$ cat src/rtl/arbiter_pkg.sv
// Shared definitions for the two-master memory port arbiter.
// State encoding and default error word.
package arbiter_pkg;

    typedef logic [1:0] state_t;

    localparam state_t ST_IDLE = 2'd0;
    localparam state_t ST_BUSY = 2'd1;
    localparam state_t ST_RESP = 2'd2;

    localparam logic [31:0] ERROR_DATA_DEF = 32'hDEADBEEF;

endpackage

$ cat src/rtl/memory_port_arbiter_rr_grant2.sv
// Two-way round-robin grant selection.
// Pure combinational; the caller owns last_grant.
module rr_grant2 (
    input  logic [1:0] req,
    input  logic       last_grant,
    output logic       grant,
    output logic       valid
);

    assign valid = |req;
    // With both requesting, the master that did not win last time goes.
    assign grant = (&req) ? ~last_grant : req[1];

endmodule

$ cat src/rtl/memory_port_arbiter.sv
// Round-robin arbiter for two masters sharing one memory port,
// with a watchdog that completes hung transactions with an error word.
module memory_port_arbiter
    import arbiter_pkg::*;
#(
    parameter int ADDR_WIDTH     = 32,
    parameter int DATA_WIDTH     = 32,
    parameter int TIMEOUT_CYCLES = 1024,
    parameter logic [DATA_WIDTH-1:0] ERROR_DATA = ERROR_DATA_DEF
) (
    input  logic                  clk,
    input  logic                  rst_n,
    input  logic                  m0_read,
    input  logic                  m0_write,
    input  logic [ADDR_WIDTH-1:0] m0_addr,
    input  logic [DATA_WIDTH-1:0] m0_wdata,
    output logic [DATA_WIDTH-1:0] m0_rdata,
    output logic                  m0_response,
    input  logic                  m1_read,
    input  logic                  m1_write,
    input  logic [ADDR_WIDTH-1:0] m1_addr,
    input  logic [DATA_WIDTH-1:0] m1_wdata,
    output logic [DATA_WIDTH-1:0] m1_rdata,
    output logic                  m1_response,
    output logic                  s_read,
    output logic                  s_write,
    output logic [ADDR_WIDTH-1:0] s_addr,
    output logic [DATA_WIDTH-1:0] s_wdata,
    input  logic [DATA_WIDTH-1:0] s_rdata,
    input  logic                  s_response,
    output logic                  timeout_err
);

    localparam int CW = (TIMEOUT_CYCLES == 0) ? 1
                      : $clog2(TIMEOUT_CYCLES + 1);
    localparam logic [CW-1:0] TLAST =
        CW'((TIMEOUT_CYCLES == 0) ? 0 : TIMEOUT_CYCLES - 1);

    state_t          state;
    logic            grant;
    logic            last_grant;
    logic [CW-1:0]   cnt;

    logic [1:0]            req;
    logic                  pick;
    logic                  pick_valid;
    logic                  sel_write;
    logic [ADDR_WIDTH-1:0] sel_addr;
    logic [DATA_WIDTH-1:0] sel_wdata;
    logic                  timed_out;
    logic                  done;
    logic [DATA_WIDTH-1:0] done_data;

    assign req = {m1_read | m1_write, m0_read | m0_write};

    rr_grant2 u_grant (
        .req        (req),
        .last_grant (last_grant),
        .grant      (pick),
        .valid      (pick_valid)
    );

    assign sel_write = pick ? m1_write : m0_write;
    assign sel_addr  = pick ? m1_addr  : m0_addr;
    assign sel_wdata = pick ? m1_wdata : m0_wdata;

    assign timed_out = (TIMEOUT_CYCLES != 0) && (cnt == TLAST);
    // A real response in the timeout cycle wins over the abort.
    assign done      = s_response | timed_out;
    assign done_data = s_response ? s_rdata : ERROR_DATA;

    always_ff @(posedge clk or negedge rst_n) begin
        if (!rst_n) begin
            state       <= ST_IDLE;
            grant       <= 1'b0;
            last_grant  <= 1'b1;
            cnt         <= '0;
            s_read      <= 1'b0;
            s_write     <= 1'b0;
            s_addr      <= '0;
            s_wdata     <= '0;
            m0_rdata    <= '0;
            m1_rdata    <= '0;
            m0_response <= 1'b0;
            m1_response <= 1'b0;
            timeout_err <= 1'b0;
        end else begin
            case (state)
                ST_IDLE: begin
                    if (pick_valid) begin
                        grant   <= pick;
                        s_addr  <= sel_addr;
                        s_wdata <= sel_wdata;
                        s_write <= sel_write;
                        s_read  <= ~sel_write;
                        cnt     <= '0;
                        state   <= ST_BUSY;
                    end
                end
                ST_BUSY: begin
                    if (cnt != '1) begin
                        cnt <= cnt + 1'b1;
                    end
                    if (done) begin
                        s_read      <= 1'b0;
                        s_write     <= 1'b0;
                        s_addr      <= '0;
                        s_wdata     <= '0;
                        timeout_err <= ~s_response;
                        if (grant) begin
                            m1_rdata    <= done_data;
                            m1_response <= 1'b1;
                        end else begin
                            m0_rdata    <= done_data;
                            m0_response <= 1'b1;
                        end
                        state <= ST_RESP;
                    end
                end
                ST_RESP: begin
                    m0_response <= 1'b0;
                    m1_response <= 1'b0;
                    m0_rdata    <= '0;
                    m1_rdata    <= '0;
                    timeout_err <= 1'b0;
                    last_grant  <= grant;
                    state       <= ST_IDLE;
                end
                default: begin
                    state <= ST_IDLE;
                end
            endcase
        end
    end

endmodule

$ cat config.mk
export PLATFORM = ihp-sg13g2
export DESIGN_NAME = memory_port_arbiter
export DESIGN_NICKNAME = d
export VERILOG_FILES = /design/src/rtl/arbiter_pkg.sv /design/src/rtl/memory_port_arbiter_rr_grant2.sv /design/src/rtl/memory_port_arbiter.sv
export SDC_FILE = /design/constraint.sdc
export NUM_CORES = 1
export LEC_CHECK = 0
export ABC_AREA = 1
export BUFFER_PORTS_ARGS = -buffer_cell sg13g2_buf_2
export CAP_MARGIN = 20
export CORE_ASPECT_RATIO = 1.4
export CORE_MARGIN = 25
export CORE_UTILIZATION = 55
export DETAILED_ROUTE_END_ITERATION = 12
export GPL_TIMING_DRIVEN = 0
export PLACE_DENSITY = 0.88
export SYNTH_ARGS = -nofsm -noshare
export SYNTH_HDL_FRONTEND = slang
export SYNTH_SLANG_ARGS = --single-unit
$ cat constraint.sdc
create_clock -name clk -period 3.6 [get_ports clk]
set_clock_uncertainty 0.05 [all_clocks]
set_input_delay 0.9 -clock clk [delete_from_list [all_inputs] [get_ports clk]]
set_output_delay 0.9 -clock clk [all_outputs]
set_load 0.01 [all_outputs]
## Word-level counts from Yosys, hierarchy flattened

Index checks and enable logic that the tools add are counted.

- Flip-flop bits (word level): 148
- Input bits: 167
- Output and inout port bits: 133
- Word-level logic and storage cells: 76

- $add $sub $neg: 1
- Equality and inequality tests: 9
- Multiplexer cells: 35
- Bitwise logic cells: 6
- Reduce and logical (&&, ||, !) cells: 12

Operators with widths:

| cell | count |
|---|---|
| 32-bit 2-to-1 mux | 10 |
| 32-bit one-hot mux with 2 select lines | 4 |
| 11-bit 2-to-1 mux | 2 |
| 11-bit one-hot mux with 2 select lines | 1 |
| 3-bit AND reduction | 4 |
| 11-bit by 1-bit adder with 11-bit output, second input constant | 1 |
| 11-bit by 10-bit equality test with 1-bit output, second input constant | 1 |
| 11-bit != test, second input constant | 1 |
| 1-bit 2-to-1 mux | 10 |
| 2-bit != test, second input constant | 5 |
| 1-bit one-hot mux with 2 select lines | 5 |
| 2-bit AND reduction | 4 |
| 2-bit 2-to-1 mux | 2 |
| 2-bit one-hot mux with 2 select lines | 1 |
| 2-bit nonzero test | 2 |
| 1-bit inverter | 3 |
| 1-bit OR | 3 |
| 2-bit by 1-bit equality test with 1-bit output, second input constant | 1 |
| 2-bit equality test, second input constant | 1 |
| 2-bit zero test | 1 |
| 2-bit OR reduction | 1 |

## Longest topological paths before layout

Gate-level depths: netlist of the first run.

- Depth after elaboration: 7
- Depth in mapped cells: 12
- Depth with buffers taken out: 9

## By module

Synthesis of the first run repeated with hierarchy kept, for this count alone.

- Cells, all modules: 847
- Area, all modules: 13,831.2 µm²

Modules (own cells, without submodules):

| module | instances | cells each | area an instance (µm²) | sequential area each (µm²) |
|---|---|---|---|---|
| memory_port_arbiter | 1 | 844 | 13,796.7 | 7,250.3 |
| rr_grant2 | 1 | 3 | 34.5 | 0.0 |

## Least setup slack after synthesis of the first run

No wires, ideal clock.

- Path type: input -> register
- From: input port m0_write
- To: register s_addr[11]
- Arrival: 1,734 ps
- Setup slack: 1,697 ps
- Stages: 8
- Buffers on the path: 2
- Path through: nor2_1 nor2_1 nor2_1 buf_2 buf_1 mux2_1 nand4_1 nand2_1

- Cells in the longest elaborated chain, start to end: 6
- Elaborated cells on any way between the ends: 9

RTL lines:

| element | RTL line | source |
|---|---|---|
| from (decl) | memory_port_arbiter.sv:14 | `input logic m0_write,` |
| 1-bit OR * | memory_port_arbiter.sv:54 | `assign req = {m1_read \| m1_write, m0_read \| m0_write};` |
| 2-bit AND reduction | memory_port_arbiter_rr_grant2.sv:12 | `assign grant = (&req) ? ~last_grant : req[1];` |
| 1-bit 2-to-1 mux | memory_port_arbiter_rr_grant2.sv:12 |  |
| 32-bit 2-to-1 mux | memory_port_arbiter.sv:64 | `assign sel_addr = pick ? m1_addr : m0_addr;` |
| 32-bit 2-to-1 mux | memory_port_arbiter.sv:90 | `if (pick_valid) begin` |
| 32-bit one-hot mux with 2 select lines | memory_port_arbiter.sv:88 | `case (state)` |
| to (signal assigned) | memory_port_arbiter.sv:92 | `s_addr <= sel_addr;` |
| to (decl) | memory_port_arbiter.sv:27 | `output logic [ADDR_WIDTH-1:0] s_addr,` |

Every way passes the cells marked *; elsewhere a longest branch is shown, timed or not. The select of a mux whose other input is x is not followed.
A chain may end at the register's enable or synchronous reset.

## Worst setup path after layout of the first run

- From: input port m0_write
- To: register s_addr[1]

Same word-level chain as after synthesis.

==> run_summary.xml, run 1 <==
<?xml version="1.0" encoding="UTF-8"?>
<metrics>
  <group name="run_status">
    <metric name="status" unit="">finished, violations left</metric>
    <metric name="violated_checks" unit="">fanout limit</metric>
  </group>
  <group name="routing">
    <metric name="drtIter0Drc" unit="">590</metric>
    <metric name="detailroute.via_count" unit="">7643</metric>
    <metric name="wl_per_cell" unit="um">31.4</metric>
    <metric name="post_drt_via_cell_ratio" unit="">5.96</metric>
    <metric name="antenna_violating_nets_post_route" unit="">0</metric>
    <metric name="final_routed_wirelength_across_all_metal_layers" unit="um">40300</metric>
    <metric name="drt_pre_antenna_iters" unit="">5</metric>
    <metric name="drc" unit="">0</metric>
  </group>
  <group name="cts">
    <metric name="cts_post_setup_buffers_inserted" unit="">0</metric>
    <metric name="post_cts_resized" unit="">0</metric>
    <metric name="clock_sink_count" unit="">148</metric>
    <metric name="number_of_buffers_created_by_cts" unit="">49</metric>
    <metric name="ctsRootBufferMaster" unit="">sg13g2_buf_8</metric>
    <metric name="post_cts_clock_slew_at_the_launch_and_capture_registers_of_the_worst_setup_and_hold_paths" unit="ns">0.03</metric>
    <metric name="h-tree-depth" unit="">5</metric>
    <metric name="cts_tree" unit="">built</metric>
    <metric name="ctsLongestPathBuffers" unit="">3</metric>
    <metric name="worstSkewPairLatency" unit="ns">0.37</metric>
    <metric name="ctsHoldBuffers" unit="">0</metric>
  </group>
  <group name="sta">
    <metric name="final.setup.worst_slack" unit="ns">1.37</metric>
    <metric name="hold_violations" unit="">0</metric>
    <metric name="fanout_violations" unit="">1</metric>
    <metric name="setup_violations" unit="">0</metric>
    <metric name="rsz_0062_raised_after_global_routing" unit="">no</metric>
    <metric name="finalCritPeriodShare" unit="">0.621</metric>
    <metric name="timing_worst_slew_pin_value" unit="ns">0.467</metric>
    <metric name="report.final.slew_viol_count" unit="">0</metric>
    <metric name="finalCriticalPeriod" unit="ns">2.23</metric>
    <metric name="slew-limit-headroom" unit="">0.814</metric>
    <metric name="total_neg_setup_slack" unit="ns">0</metric>
    <metric name="top_achievable_clock_speed" unit="MHz">448</metric>
  </group>
  <group name="setup_path">
    <metric name="reg_to_reg_startpoint" unit="">cnt[0]$_DFFE_PN0P_</metric>
    <metric name="path_max_fanout" unit="">8</metric>
    <metric name="timing.critical_path.required" unit="ns">3.79</metric>
    <metric name="r2r_slack" unit="ns">1.50</metric>
    <metric name="cp.arrival" unit="ns">2.42</metric>
    <metric name="crit_path_end_kind" unit="">flip-flop</metric>
    <metric name="timing.setup.critical_path_class" unit="">input port to flip-flop</metric>
    <metric name="worst_r2r_endpoint" unit="">s_wdata[13]$_DFFE_PN0P_</metric>
    <metric name="worst_r2r_path_depth" unit="">14</metric>
    <metric name="start_kind" unit="">input port</metric>
  </group>
  <group name="synthesis">
    <metric name="number_of_warnings_printed_during_yosys_synthesis" unit="">1</metric>
    <metric name="flip_flop_and_latch_count_after_synthesis" unit="">148</metric>
    <metric name="synth_sequential_area_ratio" unit="">0.540</metric>
    <metric name="post_synth.cell_area_avg" unit="um2">16.0</metric>
    <metric name="synth_fp_nets" unit="">1006</metric>
    <metric name="synth_area" unit="mm2">0.0134</metric>
    <metric name="synth_largest_type_area_fraction" unit="">0.540</metric>
    <metric name="yosysUniqueCellTypes" unit="">24</metric>
    <metric name="syn-instance-count" unit="">839</metric>
    <metric name="ys_top_cells_by_area" unit="">sg13g2_dfrbpq_1 54%, sg13g2_nand2_1 14%, sg13g2_o21ai_1 8.0%</metric>
    <metric name="netlist.top_cell.by_area" unit="">sg13g2_dfrbpq_1</metric>
  </group>
  <group name="layout">
    <metric name="filler_cell_count" unit="">1012</metric>
    <metric name="num-nets-final" unit="">1440</metric>
    <metric name="mostFrequentLayoutCell" unit="">sg13g2_buf_2</metric>
    <metric name="insertedDiodeCount" unit="">0</metric>
    <metric name="final_core_util" unit="">0.767</metric>
    <metric name="flow.area_growth_from_synthesis" unit="%">36.4</metric>
    <metric name="layout-drive-gt1-share" unit="">0.299</metric>
    <metric name="final_cell_mix" unit="">304 x sg13g2_buf_2, 257 x sg13g2_nand2_1, 148 x sg13g2_dfrbpq_1, 118 x sg13g2_o21ai_1, 116 x sg13g2_buf_1</metric>
  </group>
  <group name="pwr">
    <metric name="pwr_density_cell" unit="mW/mm2">440</metric>
    <metric name="power.ir.vdd_worst" unit="V">0.00880</metric>
    <metric name="static-leakage-power" unit="nW">506</metric>
  </group>
  <group name="run">
    <metric name="cap_violations" unit="">0</metric>
  </group>
  <group name="global_route">
    <metric name="grt_max_degree" unit="">17</metric>
    <metric name="track_usage" unit="">0.124</metric>
    <metric name="globalRoute.totalOverflow" unit="">0</metric>
    <metric name="grt_pass1_wl" unit="um">58500</metric>
    <metric name="antenna_found_initial" unit="">0</metric>
    <metric name="first_global_vias" unit="">7569</metric>
  </group>
  <group name="floorplan">
    <metric name="floorplan.rows" unit="">48</metric>
    <metric name="floorplan.io_pins" unit="">300</metric>
    <metric name="start_util" unit="">0.562</metric>
    <metric name="vertical_die_dimension" unit="um">235</metric>
    <metric name="die-width" unit="um">182</metric>
    <metric name="core" unit="mm2">0.0239</metric>
    <metric name="die_area" unit="mm2">0.0427</metric>
    <metric name="n_tap_cell" unit="">0</metric>
  </group>
  <group name="worst_hold_path">
    <metric name="holdCritStartpoint" unit="">m0_rdata[10]$_DFFE_PN0P_</metric>
    <metric name="hold_path_class" unit="">flip-flop to flip-flop</metric>
    <metric name="worst_hold_path.endpoint" unit="">m0_rdata[10]$_DFFE_PN0P_</metric>
    <metric name="hold_path_depth" unit="">2</metric>
  </group>
  <group name="placement">
    <metric name="io_buffer_count" unit="">299</metric>
    <metric name="place.detailed.hpwl" unit="um">32700</metric>
    <metric name="gp_routability_congestion" unit="">0.625</metric>
    <metric name="post_place_setup_slack" unit="ns">0.996</metric>
  </group>
</metrics>
[cell families after synthesis]
group | synth area share
and+or+nand+nor | 0.264
DFF | 0.540
AOI/OAI and AO/OA | 0.0864
buffers and inverters | 0.0833
muxes | 0.0257
[layout make-up]
cell class / count / area (um2) / share of cell area
plain buffers: 61 / 835 / 0.0456
clock buffers: 49 / 1500 / 0.0821
clock inverters: 12 / 65.3 / 0.00357
inverters: 52 / 283 / 0.0155
multi-input cells: 578 / 5050 / 0.276
flip-flops and latches: 148 / 7250 / 0.396
repair buffers: 383 / 3320 / 0.181
[worst max-delay path, stage by stage]
cell	delay [ns]
sg13g2_buf_2	0.06
sg13g2_nor2_1	0.08
sg13g2_nor2_1	0.06
sg13g2_nor2_1	0.08
sg13g2_buf_2	0.15
sg13g2_buf_1	0.24
sg13g2_buf_1	0.17
sg13g2_buf_1	0.25
sg13g2_mux2_1	0.18
sg13g2_nand4_1	0.16
sg13g2_nand2_1	0.08
[worst max-delay path by stage]
stage,start,to,slack [ns],cells after the start
after detailed placement,m1_write,s_addr[27]$_DFFE_PN0P_,1.0,12
after floorplan,m0_write,s_addr[11]$_DFFE_PN0P_,1.70,8
after global routing,m1_write,s_addr[5]$_DFFE_PN0P_,1.24,12
after global placement,rst_n,m0_rdata[16]$_DFFE_PN0P_,0.64,1
final,m0_write,s_addr[1]$_DFFE_PN0P_,1.37,11
after CTS,m1_write,s_addr[16]$_DFFE_PN0P_,1.38,12
[metrics by stage]
stage	area [um2]	hold slack, ns	cells	power [mW]
floorplan	13400	0.212	839	4.87
global placement	16100	0.223	1138	5.84
detailed placement	16700	0.226	1222	6.10
CTS	18300	0.234	1283	8.05
global route	18300	0.242	1283	8.43
finish	18300	0.232	1283	8.05
[power by group]
part / switching [mW] / internal [mW]
sequential: 0.220 / 3.20
clock: 0.591 / 1.33
combinational: 1.57 / 1.15
[sequential cells by signal (all words and copies together), names as in the netlist]
name / cells
m1_response: 1
state: 2
s_wdata: 32
grant: 1
m1_rdata: 32
cnt: 11
s_write: 1
s_addr: 32
s_read: 1
m0_response: 1
m0_rdata: 32
last_grant: 1
timeout_err: 1
[layer usage]
| layer | up-vias | track usage | wire [um] |
|---|---|---|---|
| Metal1 | 3735 | - | - |
| Metal3 | 291 | 0.198 | 18700 |
| Metal5 | - | 0 | 0 |
| Metal4 | 0 | 0.00483 | 2110 |
| Metal2 | 3617 | 0.308 | 19500 |
[cell usage after synthesis]
master	instances
sg13g2_nor2b_2	1
sg13g2_dfrbpq_1	148
sg13g2_nor2b_1	93
sg13g2_a21o_1	1
sg13g2_nand2b_1	2
sg13g2_buf_16	5
sg13g2_nor3_1	1
sg13g2_o21ai_1	118
sg13g2_inv_1	52
sg13g2_nand2_2	3
sg13g2_buf_4	13
sg13g2_mux2_1	19
sg13g2_a21oi_1	6
sg13g2_a22oi_1	2
sg13g2_nor3_2	1
sg13g2_nand2_1	257
sg13g2_nor2_2	1
sg13g2_buf_1	32
sg13g2_nand3_1	11
sg13g2_buf_8	6
sg13g2_or2_1	1
sg13g2_nand4_1	52
sg13g2_nor2_1	9
sg13g2_buf_2	5
Power figures use the tool's default switching activity.
==> run 2, diff against run 1 <==
--- a/config.mk
+++ b/config.mk
@@ -10,10 +10,10 @@
 export CAP_MARGIN = 20
 export CORE_ASPECT_RATIO = 1.4
 export CORE_MARGIN = 25
-export CORE_UTILIZATION = 55
+export CORE_UTILIZATION = 51
 export DETAILED_ROUTE_END_ITERATION = 12
 export GPL_TIMING_DRIVEN = 0
-export PLACE_DENSITY = 0.88
+export PLACE_DENSITY = 0.82
 export SYNTH_ARGS = -nofsm -noshare
 export SYNTH_HDL_FRONTEND = slang
 export SYNTH_SLANG_ARGS = --single-unit
==> constraint.sdc (replaced) <==
create_clock -name clk -period 2.25 [get_ports clk]
set_clock_uncertainty 0.05 [all_clocks]
set_input_delay 0.5625 -clock clk [delete_from_list [all_inputs] [get_ports clk]]
set_output_delay 0.5625 -clock clk [all_outputs]
set_load 0.01 [all_outputs]
==> run 2 against run 1 <==
Compared with the run above: the flow still finishes with violations (fanout limit); worst setup slack worse by 1.1 ns; sequential power up 60%; global-route usage down 0.86 points; core utilization down 5.6 points; clock power up 59%; critical path type is now flip-flop to flip-flop; largest power group unchanged.
==> run_summary.xml, run 2 (synthesis results as in run 1) <==
<?xml version="1.0" encoding="UTF-8"?>
<metrics>
  <group name="sta">
    <metric name="final.setup.worst_slack" unit="ns">0.220</metric>
    <metric name="top_achievable_clock_speed" unit="MHz">493</metric>
    <metric name="setup_violations" unit="">0</metric>
    <metric name="fanout_violations" unit="">1</metric>
    <metric name="hold-worst-slack" unit="ns">0.231</metric>
    <metric name="report.final.slew_viol_count" unit="">0</metric>
    <metric name="slew-limit-headroom" unit="">0.814</metric>
    <metric name="finalCriticalPeriod" unit="ns">2.03</metric>
    <metric name="timing_worst_slew_pin_value" unit="ns">0.466</metric>
    <metric name="finalCritPeriodShare" unit="">0.902</metric>
    <metric name="hold_violations" unit="">0</metric>
    <metric name="rsz_0062_raised_after_global_routing" unit="">no</metric>
  </group>
  <group name="worst_hold_path">
    <metric name="hold_path_depth" unit="">2</metric>
    <metric name="hold_path_class" unit="">flip-flop to flip-flop</metric>
  </group>
  <group name="floorplan">
    <metric name="die-width" unit="um">187</metric>
    <metric name="start_util" unit="">0.521</metric>
    <metric name="die_area" unit="mm2">0.0453</metric>
    <metric name="vertical_die_dimension" unit="um">242</metric>
    <metric name="floorplan.io_pins" unit="">300</metric>
    <metric name="core" unit="mm2">0.0258</metric>
    <metric name="floorplan.rows" unit="">50</metric>
    <metric name="n_tap_cell" unit="">0</metric>
  </group>
  <group name="global_route">
    <metric name="metal2_track_demand_over_resource_in_global_routing" unit="">0.270</metric>
    <metric name="grt_max_degree" unit="">17</metric>
    <metric name="grt_pass1_wl" unit="um">57600</metric>
    <metric name="grt_use_metal4" unit="">0.00285</metric>
    <metric name="track_usage" unit="">0.116</metric>
    <metric name="antenna_found_initial" unit="">0</metric>
    <metric name="grt-busiest-layer" unit="">Metal2</metric>
    <metric name="first_global_vias" unit="">7709</metric>
    <metric name="globalRoute.totalOverflow" unit="">0</metric>
    <metric name="groute.layer.metal3.usage" unit="">0.197</metric>
  </group>
  <group name="placement">
    <metric name="placedInstanceArea" unit="mm2">0.0168</metric>
    <metric name="io_buffer_count" unit="">299</metric>
    <metric name="gp_routability_congestion" unit="">0.616</metric>
    <metric name="place.detailed.hpwl" unit="um">32500</metric>
    <metric name="place_inst" unit="">1223</metric>
    <metric name="post_place_setup_slack" unit="ns">0.0142</metric>
  </group>
  <group name="setup_path">
    <metric name="timing.critical_path.required" unit="ns">2.44</metric>
    <metric name="r2r_slack" unit="ns">0.22</metric>
    <metric name="timing.setup.critical_path_class" unit="">flip-flop to flip-flop</metric>
    <metric name="cp.arrival" unit="ns">2.22</metric>
    <metric name="worst_r2r_path_depth" unit="">12</metric>
    <metric name="reg_to_reg_startpoint" unit="">cnt[0]$_DFFE_PN0P_</metric>
    <metric name="worst_r2r_endpoint" unit="">m0_rdata[18]$_DFFE_PN0P_</metric>
    <metric name="crit_path_end_kind" unit="">flip-flop</metric>
    <metric name="endpoint" unit="">m0_rdata[18]$_DFFE_PN0P_</metric>
    <metric name="path_max_fanout" unit="">8</metric>
    <metric name="setup.worst_path.start" unit="">cnt[0]$_DFFE_PN0P_</metric>
    <metric name="start_kind" unit="">flip-flop</metric>
  </group>
  <group name="run_status">
    <metric name="violated_checks" unit="">fanout limit</metric>
    <metric name="status" unit="">finished, violations left</metric>
  </group>
  <group name="layout">
    <metric name="final_cell_mix" unit="">305 x sg13g2_buf_2, 257 x sg13g2_nand2_1, 148 x sg13g2_dfrbpq_1, 118 x sg13g2_o21ai_1, 116 x sg13g2_buf_1</metric>
    <metric name="flow.area_growth_from_synthesis" unit="%">36.5</metric>
    <metric name="mostFrequentLayoutCell" unit="">sg13g2_buf_2</metric>
    <metric name="layout-drive-gt1-share" unit="">0.299</metric>
    <metric name="filler_cell_count" unit="">1179</metric>
    <metric name="finish.instance_area" unit="mm2">0.0183</metric>
    <metric name="final_cell_count_no_fill" unit="">1284</metric>
    <metric name="insertedDiodeCount" unit="">0</metric>
    <metric name="num-nets-final" unit="">1441</metric>
  </group>
  <group name="cts">
    <metric name="ctsLongestPathBuffers" unit="">3</metric>
    <metric name="cts_tree" unit="">built</metric>
    <metric name="clock_sink_count" unit="">148</metric>
    <metric name="h-tree-depth" unit="">5</metric>
    <metric name="post_cts_clock_slew_at_the_launch_and_capture_registers_of_the_worst_setup_and_hold_paths" unit="ns">0.03</metric>
    <metric name="ctsRootBufferMaster" unit="">sg13g2_buf_8</metric>
    <metric name="worstSkewPairLatency" unit="ns">0.36</metric>
    <metric name="number_of_buffers_created_by_cts" unit="">49</metric>
  </group>
  <group name="run">
    <metric name="cap_violations" unit="">0</metric>
  </group>
  <group name="routing">
    <metric name="drt_pre_antenna_iters" unit="">5</metric>
    <metric name="antenna_violating_nets_post_route" unit="">0</metric>
    <metric name="final_routed_wirelength_across_all_metal_layers" unit="um">39500</metric>
    <metric name="routedLengthmetal2" unit="um">18500</metric>
    <metric name="dr_wl_metal3" unit="um">19400</metric>
    <metric name="wl_per_cell" unit="um">30.8</metric>
    <metric name="detailroute.via_count" unit="">7522</metric>
    <metric name="drtIter0Drc" unit="">519</metric>
    <metric name="dr_wl_metal4" unit="um">1600</metric>
    <metric name="post_drt_via_cell_ratio" unit="">5.86</metric>
    <metric name="drc" unit="">0</metric>
  </group>
  <group name="pwr">
    <metric name="pwr_density_cell" unit="mW/mm2">701</metric>
    <metric name="static-leakage-power" unit="nW">613</metric>
    <metric name="pwr_total" unit="mW">12.8</metric>
    <metric name="power.ir.vdd_worst" unit="V">0.0155</metric>
  </group>
</metrics>
[run 2: changes by cell type in the layout (fill, tap and decap cells not counted), sizes merged]
cell	before	now
buf	493	494
[run 2: area by class of cell]
type	instances	area, um2	area share
clock inverters	12	65.3	0.00357
clock buffers	49	1500	0.0821
inverters	52	283	0.0154
plain buffers	61	835	0.0456
flip-flops and latches	148	7250	0.396
multi-input cells	578	5050	0.276
repair buffers	384	3330	0.182
[run 2: metal layers]
layer | vias up | part of all wire
Metal5 | - | 0
Metal4 | 0 | 0.041
Metal3 | 234 | 0.49
Metal2 | 3546 | 0.47
Metal1 | 3742 | -
[run 2: report_power, final]
group          switching, mW  internal, mW  total, mW
logic                   2.49          1.83       4.32
registers              0.342          5.12       5.46
clock network          0.941          2.12       3.06
[run 2: worst max-delay path: stages (launching register included)]
cell             delay (ns)
sg13g2_dfrbpq_1        0.21
sg13g2_nand2_2         0.10
sg13g2_nor3_2          0.14
sg13g2_nand3_1         0.18
sg13g2_nor2b_2         0.10
sg13g2_nand3_1         0.10
sg13g2_nand2_2         0.10
sg13g2_buf_8           0.09
sg13g2_buf_1           0.26
sg13g2_buf_8           0.16
sg13g2_buf_1           0.18
sg13g2_nand4_1         0.16
sg13g2_nand2_1         0.07
[run 2: how the worst min path moves through the flow]
stage | startpoint | to
after floorplan | grant$_DFFE_PN0P_ | last_grant$_DFFE_PN1P_
after global placement | cnt[9]$_DFFE_PN0P_ | cnt[9]$_DFFE_PN0P_
after detailed placement | m0_rdata[28]$_DFFE_PN0P_ | m0_rdata[28]$_DFFE_PN0P_
after CTS | m0_rdata[28]$_DFFE_PN0P_ | m0_rdata[28]$_DFFE_PN0P_
after global routing | s_wdata[15]$_DFFE_PN0P_ | s_wdata[15]$_DFFE_PN0P_
final | s_addr[6]$_DFFE_PN0P_ | s_addr[6]$_DFFE_PN0P_
[run 2: what timing repair did]
action                                  in CTS  in global routing
endpoints found under the setup margin       0                  3
gates resized for setup                      0                  1
setup buffers                                0                  0
hold buffers                                 0                  0
[run 2: through the flow]
| step | util | setup TNS (ns) |
|---|---|---|
| finish | 0.711 | 0 |
| global route | 0.711 | 0 |
| CTS | 0.711 | 0 |
| detailed placement | 0.650 | 0 |
| global placement | 0.626 | -52.05 |
| floorplan | - | 0 |
